`src/rtl/fwd_hazard_pkg.sv`:
```
// fwd_hazard_pkg
//   Shared types and helpers for the ID/EX forwarding and hazard unit.
//   - fwd_sel_t   : operand mux select encoding (regfile / MEM/WB / EX/MEM)
//   - RA_W_DEF    : default register address width
//   - lat_clamp() : limits a producer's declared extra latency to the maximum
//                   the scoreboard counters can represent
package fwd_hazard_pkg;

  localparam int RA_W_DEF = 5;

  typedef enum logic [1:0] {
    FWD_RF    = 2'b00,
    FWD_MEMWB = 2'b01,
    FWD_EXMEM = 2'b10
  } fwd_sel_t;

  function automatic int unsigned lat_clamp(input int unsigned lat,
                                            input int unsigned max_lat);
    return (lat > max_lat) ? max_lat : lat;
  endfunction

endpackage

```
`src/rtl/fwd_operand_sel.sv`:
```
// fwd_operand_sel
//   Forward select for a single EX-stage source operand. EX/MEM has
//   priority over MEM/WB because it holds the younger result; x0 is never
//   forwarded since it always reads as zero.
// Ports:
//   rs             in  source register of the operand in EX
//   exmem_rd       in  EX/MEM destination
//   exmem_regwrite in  EX/MEM writes a register
//   memwb_rd       in  MEM/WB destination
//   memwb_regwrite in  MEM/WB writes a register
//   sel            out FWD_EXMEM / FWD_MEMWB / FWD_RF
module fwd_operand_sel
  import fwd_hazard_pkg::*;
#(
  parameter int RA_W = RA_W_DEF
) (
  input  logic [RA_W-1:0] rs,
  input  logic [RA_W-1:0] exmem_rd,
  input  logic            exmem_regwrite,
  input  logic [RA_W-1:0] memwb_rd,
  input  logic            memwb_regwrite,
  output fwd_sel_t        sel
);

  always_comb begin
    sel = FWD_RF;
    if (exmem_regwrite && (exmem_rd != '0) && (exmem_rd == rs)) begin
      sel = FWD_EXMEM;
    end else if (memwb_regwrite && (memwb_rd != '0) && (memwb_rd == rs)) begin
      sel = FWD_MEMWB;
    end
  end

endmodule

```
`src/rtl/fwd_hazard_unit.sv`:
```
// fwd_hazard_unit
//   Forwarding and hazard control between ID and EX.
//   - Per-operand forward selects for NUM_RS EX-stage sources.
//   - Load-use detection against the instruction in EX.
//   - Per-register countdown scoreboard for variable-latency producers;
//     an ID instruction reading a register with a nonzero count stalls.
//   Optional build macro FWD_HAZARD_PERF_EN adds a saturating stall-cycle
//   counter on stall_count; without it the port reads 0 and no flops exist.
// Ports:
//   clk, reset                    clock, synchronous active-high reset
//   id_rs, id_valid               sources / validity of the ID instruction
//   idex_rs, idex_rd, idex_memread  EX instruction sources, dest, is-load
//   exmem_rd, exmem_regwrite      EX/MEM writeback info
//   memwb_rd, memwb_regwrite      MEM/WB writeback info
//   issue_valid/rd/regwrite/lat   instruction moving ID->EX and its latency
//   flush                         branch redirect, kills the ID instruction
//   forward_sel                   2 bits per operand (00 RF, 10 EX/MEM, 01 MEM/WB)
//   stall, bubble                 hold IF/ID, insert NOP into ID/EX
//   stall_count                   saturating stall-cycle count (perf build)
module fwd_hazard_unit
  import fwd_hazard_pkg::*;
#(
  parameter  int RA_W    = RA_W_DEF,
  parameter  int NUM_RS  = 2,
  parameter  int MAX_LAT = 7,
  localparam int CNT_W   = $clog2(MAX_LAT + 1)
) (
  input  logic                   clk,
  input  logic                   reset,
  input  logic [NUM_RS*RA_W-1:0] id_rs,
  input  logic                   id_valid,
  input  logic [NUM_RS*RA_W-1:0] idex_rs,
  input  logic [RA_W-1:0]        idex_rd,
  input  logic                   idex_memread,
  input  logic [RA_W-1:0]        exmem_rd,
  input  logic                   exmem_regwrite,
  input  logic [RA_W-1:0]        memwb_rd,
  input  logic                   memwb_regwrite,
  input  logic                   issue_valid,
  input  logic [RA_W-1:0]        issue_rd,
  input  logic                   issue_regwrite,
  input  logic [CNT_W-1:0]       issue_lat,
  input  logic                   flush,
  output logic [2*NUM_RS-1:0]    forward_sel,
  output logic                   stall,
  output logic                   bubble,
  output logic [15:0]            stall_count
);

  localparam int NREG = 2 ** RA_W;

  // ---------------- EX-stage operand forwarding ----------------
  for (genvar g = 0; g < NUM_RS; g++) begin : g_fwd
    fwd_sel_t sel;

    fwd_operand_sel #(
      .RA_W(RA_W)
    ) u_sel (
      .rs             (idex_rs[g*RA_W +: RA_W]),
      .exmem_rd       (exmem_rd),
      .exmem_regwrite (exmem_regwrite),
      .memwb_rd       (memwb_rd),
      .memwb_regwrite (memwb_regwrite),
      .sel            (sel)
    );

    assign forward_sel[2*g +: 2] = sel;
  end

  // ---------------- Latency scoreboard ----------------
  logic [CNT_W-1:0] cnt_q [NREG];
  logic [CNT_W-1:0] cnt_d [NREG];
  logic [CNT_W-1:0] lat_c;

  assign lat_c = CNT_W'(lat_clamp(32'(issue_lat), MAX_LAT));

  always_comb begin
    for (int r = 0; r < NREG; r++) begin
      cnt_d[r] = (cnt_q[r] != '0) ? (cnt_q[r] - CNT_W'(1)) : '0;
    end
    // The newest producer wins, even over a count expiring this cycle.
    if (issue_valid && issue_regwrite && (issue_rd != '0) && (issue_lat != '0)) begin
      cnt_d[issue_rd] = lat_c;
    end
    cnt_d[0] = '0;
  end

  always_ff @(posedge clk) begin
    if (reset) begin
      for (int r = 0; r < NREG; r++) begin
        cnt_q[r] <= '0;
      end
    end else begin
      cnt_q <= cnt_d;
    end
  end

  // ---------------- ID-stage hazard detection ----------------
  logic load_use;
  logic sb_busy;

  always_comb begin
    logic [RA_W-1:0] rs;
    rs       = '0;
    load_use = 1'b0;
    sb_busy  = 1'b0;
    for (int i = 0; i < NUM_RS; i++) begin
      rs = id_rs[i*RA_W +: RA_W];
      if (rs != '0) begin
        if (idex_memread && (idex_rd != '0) && (idex_rd == rs)) load_use = 1'b1;
        if (cnt_q[rs] != '0) sb_busy = 1'b1;
      end
    end
  end

  assign stall  = id_valid && !flush && (load_use || sb_busy);
  assign bubble = stall;

  // ---------------- Optional stall-cycle counter ----------------
`ifdef FWD_HAZARD_PERF_EN
  logic [15:0] stall_count_q;
  logic [15:0] stall_count_d;

  always_comb begin
    stall_count_d = stall_count_q;
    if (stall && (stall_count_q != 16'hFFFF)) stall_count_d = stall_count_q + 16'd1;
  end

  always_ff @(posedge clk) begin
    if (reset) stall_count_q <= '0;
    else       stall_count_q <= stall_count_d;
  end

  assign stall_count = stall_count_q;
`else
  assign stall_count = '0;
`endif

endmodule

```
`config.mk`:
```
export PLATFORM = ihp-sg13g2
export DESIGN_NAME = fwd_hazard_unit
export DESIGN_NICKNAME = d
export VERILOG_FILES = /design/src/rtl/fwd_hazard_pkg.sv /design/src/rtl/fwd_operand_sel.sv /design/src/rtl/fwd_hazard_unit.sv
export SDC_FILE = /design/constraint.sdc
export NUM_CORES = 1
export LEC_CHECK = 0
export ABC_AREA = 1
export BUFFER_PORTS_ARGS = -buffer_cell sg13g2_buf_4
export CAP_MARGIN = 5
export CORE_MARGIN = 24
export CORE_UTILIZATION = 40
export CTS_CLUSTER_SIZE = 7
export DETAILED_ROUTE_END_ITERATION = 16
export HOLD_SLACK_MARGIN = 0.08
export PLACE_DENSITY_LB_ADDON = 0.3
export SYNTH_ARGS = -nofsm -noshare
export SYNTH_HDL_FRONTEND = slang
export SYNTH_SLANG_ARGS = --single-unit
```
`constraint.sdc`:
```
create_clock -name clk -period 0.99 [get_ports clk]
set_clock_uncertainty 0.05 [all_clocks]
set_input_delay 0.1485 -clock clk [delete_from_list [all_inputs] [get_ports clk]]
set_output_delay 0.1485 -clock clk [all_outputs]
set_load 0.01 [all_outputs]
```
==> results.cfg, run 1 <==
[critical_path]
cp_max_fo = 2
setup.worst_path.class = reg -> out
cpMostUsedCell = nand2_1
crit_buf_inv = 2
critPathSlowestCell = dfrbpq_2
crit_chain = nor2_2, buf_1, nand2_2, a21oi_1, nand2b_1, nand2_1, nand3_1, nand2_1, nand2_2, nand2_1, nor2b_2, nor2b_2, buf_4
crit_family = simple AND/OR/NAND/NOR gates
endpoint_kind = output pin
cp-start-kind = flip-flop
cp.arrival_ns = 1.41
required_ns = 0.79
critical_path.max_stage_delay_ns = 0.18

[layout]
syn_to_final_growth_pct = 34.9
fill_cells = 1684
drive_gt1_frac = 0.181
largest_reg_flops = 93
antenna_cells = 0
final_area_sq_um = 15800
regMostFlops = cnt_q
reg_top3 = cnt_q x93
num-nets-final = 1310

[synthesis]
yosys_warnings = 1
synthXorXnorAreaFrac = 0.0644
syn_area_sq_um = 11700
yosysMostFrequentCell = nand2_1
synth.mux.area_fraction = 0
synth-compound-area-share = 0.129
syn_avg_cell_area_sq_um = 13.3
synth_cell_types = 34
synth-simple-area-share = 0.312
ys_ff_latch = 93
yosysTopAreaCellShare = 0.388
seq_area_frac_synth = 0.388
synthCells = 880
yosysTopAreaCell = dfrbpq_1
synth_comb_area_leader = simple AND/OR/NAND/NOR gates
synthFlopType = dfrbpq_1
ys_top_cells_by_area = dfrbpq_1 (39%), a21oi_1 (7.6%), nand2_1 (7.4%)
synth_common_cells = nand2_1 (119), a21oi_1 (98), dfrbpq_1 (93), nand3_1 (84), nor2_1 (75)

[routing]
drt_iter0_drc = 331
routed.top_layer = Metal4
wl_metal3_microns = 11600
wl_per_cell_microns = 21.6
drc = 0
wl_metal2_microns = 14500
drt-total-wl_microns = 27200
ant_nets = 0
routed_via_density = 5.24
via_count = 6602
wl_metal4_microns = 1160
dr.pass1.iters = 5

[clock_network]
cts_buffers = 17
root_buffer = buf_8
cts_tree = done
cts_max_path_buffers = 2
path_clk_slew_ns = 0.03
h-tree-depth = 4
cts_sinks = 93
insertion_delay_ns = 0.32

[floorplanning]
die_w_microns = 219
initial_utilization = 0.413
num_rows = 44
core_area_sq_um = 28400
ioPinCount = 74
taps = 0
die-area_sq_um = 48100
die_h_microns = 219

[grt]
grt_pass1_wl_microns = 42000
grt_max_degree = 17
grt_use_total = 0.0765
grt_pass1_vias = 6475
overflow = 0
antenna_found_initial = 0

[sta]
slew_headroom = 0.889
fmax_ghz = 0.621
worst_slew_pin_slew_ns = 0.278
drv_fanout = 1
rsz0062_at_grt = true
finalHoldViolations = 0
finalSetupViolations = 6
min_period_over_period = 1.63
maxSlewViolCount = 0
fin_crit_ns = 1.61
worst_slack_ns = -0.619

[pwr]
power_frac_clock = 0.377
peakVddDrop_mv = 6.79
p_total_mw = 9.60
power.internal_mw = 7.92
powerDensity_nw_per_um2 = 607
pwr-share-comb = 0.090
switchingPower_mw = 1.67
leakage_nw = 865
sw_frac_of_total = 0.174
seqPwrFrac = 0.533

[min_path]
hold_class = in -> reg

[placed_design]
place_hpwl_microns = 21800
gp_congestion = 0.508
placed_cell_area_sq_um = 14800
port_buffers = 57
dp_slack_ns = -0.319

[status]
status = complete, but fails checks
failed_checks = max-fanout violations, negative setup slack

[run]
max_cap_viol_count = 0
[layout make-up]
type	count	area, sq um	area share
multi-input cells	629	6030	0.381
flip-flops and latches	93	4560	0.288
repair buffers	303	3020	0.191
tie cells	109	791	0.0500
clock buffers	17	749	0.0474
inverters	105	657	0.0415
clock inverters	3	16.3	0.00103
[power groups by stage]
stage,combinational (mW),sequential (mW),clock (mW)
2_1_floorplan,0.474,5.17,0
3_3_place_gp,0.804,5.17,0
3_5_place_dp,0.809,5.17,0
4_1_cts,0.844,5.12,3.67
5_1_grt,0.945,5.11,3.84
6_report,0.864,5.12,3.62
[cells in the final DEF, fill, tap and decap left out, types with 10 or more instances in the layout]
cell type,count
tiehi,93
buf_8,19
tielo,16
inv_1,75
o21ai_1,60
dfrbpq_1,91
nand2_2,37
nand2_1,114
xor2_1,10
nand3b_1,18
nand2b_1,20
a21oi_1,97
nor3_2,14
nor2_2,21
buf_4,57
xnor2_1,42
buf_16,18
inv_2,28
nor2_1,68
buf_1,210
nand3_1,84
buf_2,15
nor3_1,13
[layer usage]
metal	track usage	up-vias
Metal3	0.119	149
Metal2	0.193	2888
Metal1	-	3565
Metal5	0	-
Metal4	0.00293	0
[per-stage QoR]
step | cells | setup TNS [ns] | util | hold WS (ns)
after floorplan | 987 | -0.123 | - | 0.231
after global placement | 1231 | -6.63 | 0.519 | 0.263
after detailed placement | 1231 | -7.84 | 0.519 | 0.273
after CTS | 1257 | -1.38 | 0.555 | 0.0880
after global routing | 1259 | -2.18 | 0.557 | 0.0839
final | 1259 | -1.59 | 0.557 | 0.0996
[logic make-up (layout without fill, tap and decap cells)]
logic type      Yosys count  in the layout
xor+xnor                 52             52
other cells               2            109
buf+inv                 156            428
simple gates            413            413
compound gates          164            164
flops                    93             93
[tightest hold or removal path: cells and delay by family]
| kind | cells | cell delay, ns |
|---|---|---|
| buffers and inverters | 2 | 0.22 |
| AO/OA/AOI/OAI | 1 | 0.05 |
[what timing repair did]
item | in CTS | in global routing
hold buffers | 0 | 1
setup endpoints to repair | 6 | 6
setup buffers | 6 | 2
pin swaps | 11 | 8
gates cloned | 0 | 0
resized for setup | 29 | 6
hold endpoints to repair | 0 | 2
[path summary, 6_finish.rpt]
path                                start         to  slack (ns)  depth (start not counted)
worst max register to register  cnt_q[79]  cnt_q[79]        0.18                          6
worst max-delay path            cnt_q[44]     bubble       -0.62                         13
worst min register to register  cnt_q[53]  cnt_q[53]        0.29                          2
worst min-delay path                reset   cnt_q[1]         0.1                          3
Power figures use the tool's default switching activity.
==> inputs of run 2 (changes only) <==
--- a/config.mk
+++ b/config.mk
@@ -10,6 +10,7 @@
 export CAP_MARGIN = 5
 export CORE_MARGIN = 24
 export CORE_UTILIZATION = 40
+export CTS_BUF_LIST = sg13g2_buf_8
 export CTS_CLUSTER_SIZE = 7
 export DETAILED_ROUTE_END_ITERATION = 16
 export HOLD_SLACK_MARGIN = 0.08
==> constraint.sdc (replaced) <==
create_clock -name clk -period 0.99 [get_ports clk]
set_clock_uncertainty 0.05 [all_clocks]
set_input_delay 0.198 -clock clk [delete_from_list [all_inputs] [get_ports clk]]
set_output_delay 0.198 -clock clk [all_outputs]
set_load 0.01 [all_outputs]
==> run 2 against run 1 <==
Effect of this change: the run still ends with max-fanout violations, negative setup slack unresolved; critical path depth unchanged; die area is the same; combinational power about the same; maximum frequency increased by 5.2%; cell area fell by 1.2%; first-iteration DRC count fell by 11%; setup slack improved by 0.080 ns; via count shrank 2.0%; flip-flop and latch count stayed put; global-route usage shrank 0.23 points; final cell count is 0.87% higher; sequential power about the same; critical endpoint is now stall; largest cell class unchanged; highest routed layer is now Metal5.
==> results.cfg, run 2 (synthesized netlist as in run 1, its figures left out) <==
[status]
status = complete, but fails checks
failed_checks = max-fanout violations, negative setup slack

[critical_path]
cp_max_fo = 2
reg2reg_from = cnt_q[37]
cp-start-kind = flip-flop
rr_worst_depth = 5
reg2reg_slack_ns = 0.20
cp.arrival_ns = 1.28
r2r_end = cnt_q[37]
required_ns = 0.74
endpoint_kind = output pin
setup.worst_path.class = reg -> out

[layout]
drive_gt1_frac = 0.193
num-nets-final = 1321
multi_input_area_sq_um = 6080
final_cell_mix = buf_1 (219), nand2_1 (109), a21oi_1 (98)
utilization = 0.550
seqCellArea_sq_um = 4560
largest_reg_flops = 93
syn_to_final_growth_pct = 33.3
antenna_cells = 0
regMostFlops = cnt_q
layout.cells.non_filler = 1270
mostFrequentLayoutCell = buf_1
fill_cells = 1656
final_area_sq_um = 15600
reg_top3 = cnt_q x93

[min_path]
min_to = cnt_q[16]
whs_path_depth = 3
hold_class = in -> reg
hold_start = reset

[floorplanning]
num_rows = 44
die_h_microns = 219
initial_utilization = 0.413
ioPinCount = 74
die_w_microns = 219
core_area_sq_um = 28400
taps = 0
die-area_sq_um = 48100

[sta]
worst_slack_ns = -0.539
hold_slack_ns = 0.209
worst_slew_pin_slew_ns = 0.212
fin_crit_ns = 1.53
maxSlewViolCount = 0
rsz0062_at_grt = true
finalSetupViolations = 6
finalHoldViolations = 0
fmax_ghz = 0.654
drv_fanout = 1
slew_headroom = 0.916
min_period_over_period = 1.54
tns_ns = -1.78

[routing]
ant_nets = 0
dr.pass1.iters = 5
via_count = 6469
drt-total-wl_microns = 26300
wl_per_cell_microns = 20.7
drt_iter0_drc = 293
routed_via_density = 5.09
drc = 0

[clock_network]
insertion_delay_ns = 0.24
cts_sinks = 93
path_clk_slew_ns = 0.03
cts_max_path_buffers = 2
root_buffer = buf_8
h-tree-depth = 4
cts_buffers = 17
cts_tree = done

[placed_design]
dp_slack_ns = -0.353
port_buffers = 57
placed_cell_area_sq_um = 14900
dp_cells = 1243
gp_congestion = 0.524
place_hpwl_microns = 21500

[grt]
grt_pass1_vias = 6526
overflow = 0
antenna_found_initial = 0
grt_pass1_wl_microns = 41100
grt_max_degree = 17
grt_use_total = 0.0741

[pwr]
p_total_mw = 8.23
powerDensity_nw_per_um2 = 526
peakVddDrop_mv = 13.3
leakage_nw = 879

[run]
max_cap_viol_count = 0
## run 2: changes by cell type in the layout (fill, tap and decap cells not counted), moves of 5 or more
cell	delta
buf_16	-14
buf_8	+12
buf_1	+9
nor2_1	-8
nor2_2	+8
nand2_1	-5
nand2_2	+5
## run 2: worst max-delay path, cell delays in order (launching register included)
cell	delay (ns)
dfrbpq_2	0.19
nor2_2	0.07
nand2_2	0.11
buf_1	0.09
nor2_1	0.06
nor3_1	0.05
nand2_1	0.04
nand3_1	0.06
nand2_1	0.04
nand2_1	0.05
nand2_1	0.04
nor2b_2	0.12
nor2b_2	0.05
buf_4	0.08
## run 2: power by group
group | internal [mW] | switching [mW]
clock network | 1.26 | 0.983
registers | 5.11 | 0.00641
logic | 0.396 | 0.471
## run 2: routing by layer
metal   wire (microns)  GRT usage
Metal2           14100      0.187
Metal3           11300      0.116
Metal4             866   0.000732
Metal5               7          0
## run 2: layout make-up
type / instances / area share
Multi-Input combinational cell: 629 / 0.389
Sequential cell: 93 / 0.292
Timing Repair Buffer: 314 / 0.200
Tie cell: 109 / 0.0506
Inverter: 105 / 0.0420
Clock buffer: 17 / 0.0256
Clock inverter: 3 / 0.00104
## run 2: timing repair
item | in CTS | in global routing
endpoints found under the setup margin | 6 | 6
setup buffers | 4 | 5
endpoints found under the hold margin | 4 | 0
pin swaps | 8 | 16
gates cloned | 0 | 0
resized for setup | 29 | 17
hold buffers | 1 | 0
## run 2: worst max-delay path by stage
| stage | startpoint | endpoint | slack, ns | cells after the start |
|---|---|---|---|---|
| after floorplan | id_rs[0] | stall | -0.20 | 14 |
| after global placement | id_rs[6] | stall | -0.36 | 14 |
| after detailed placement | id_rs[6] | bubble | -0.35 | 14 |
| after CTS | cnt_q[24] | bubble | -0.55 | 13 |
| after global routing | cnt_q[27] | bubble | -0.66 | 13 |
| final | cnt_q[25] | stall | -0.54 | 13 |
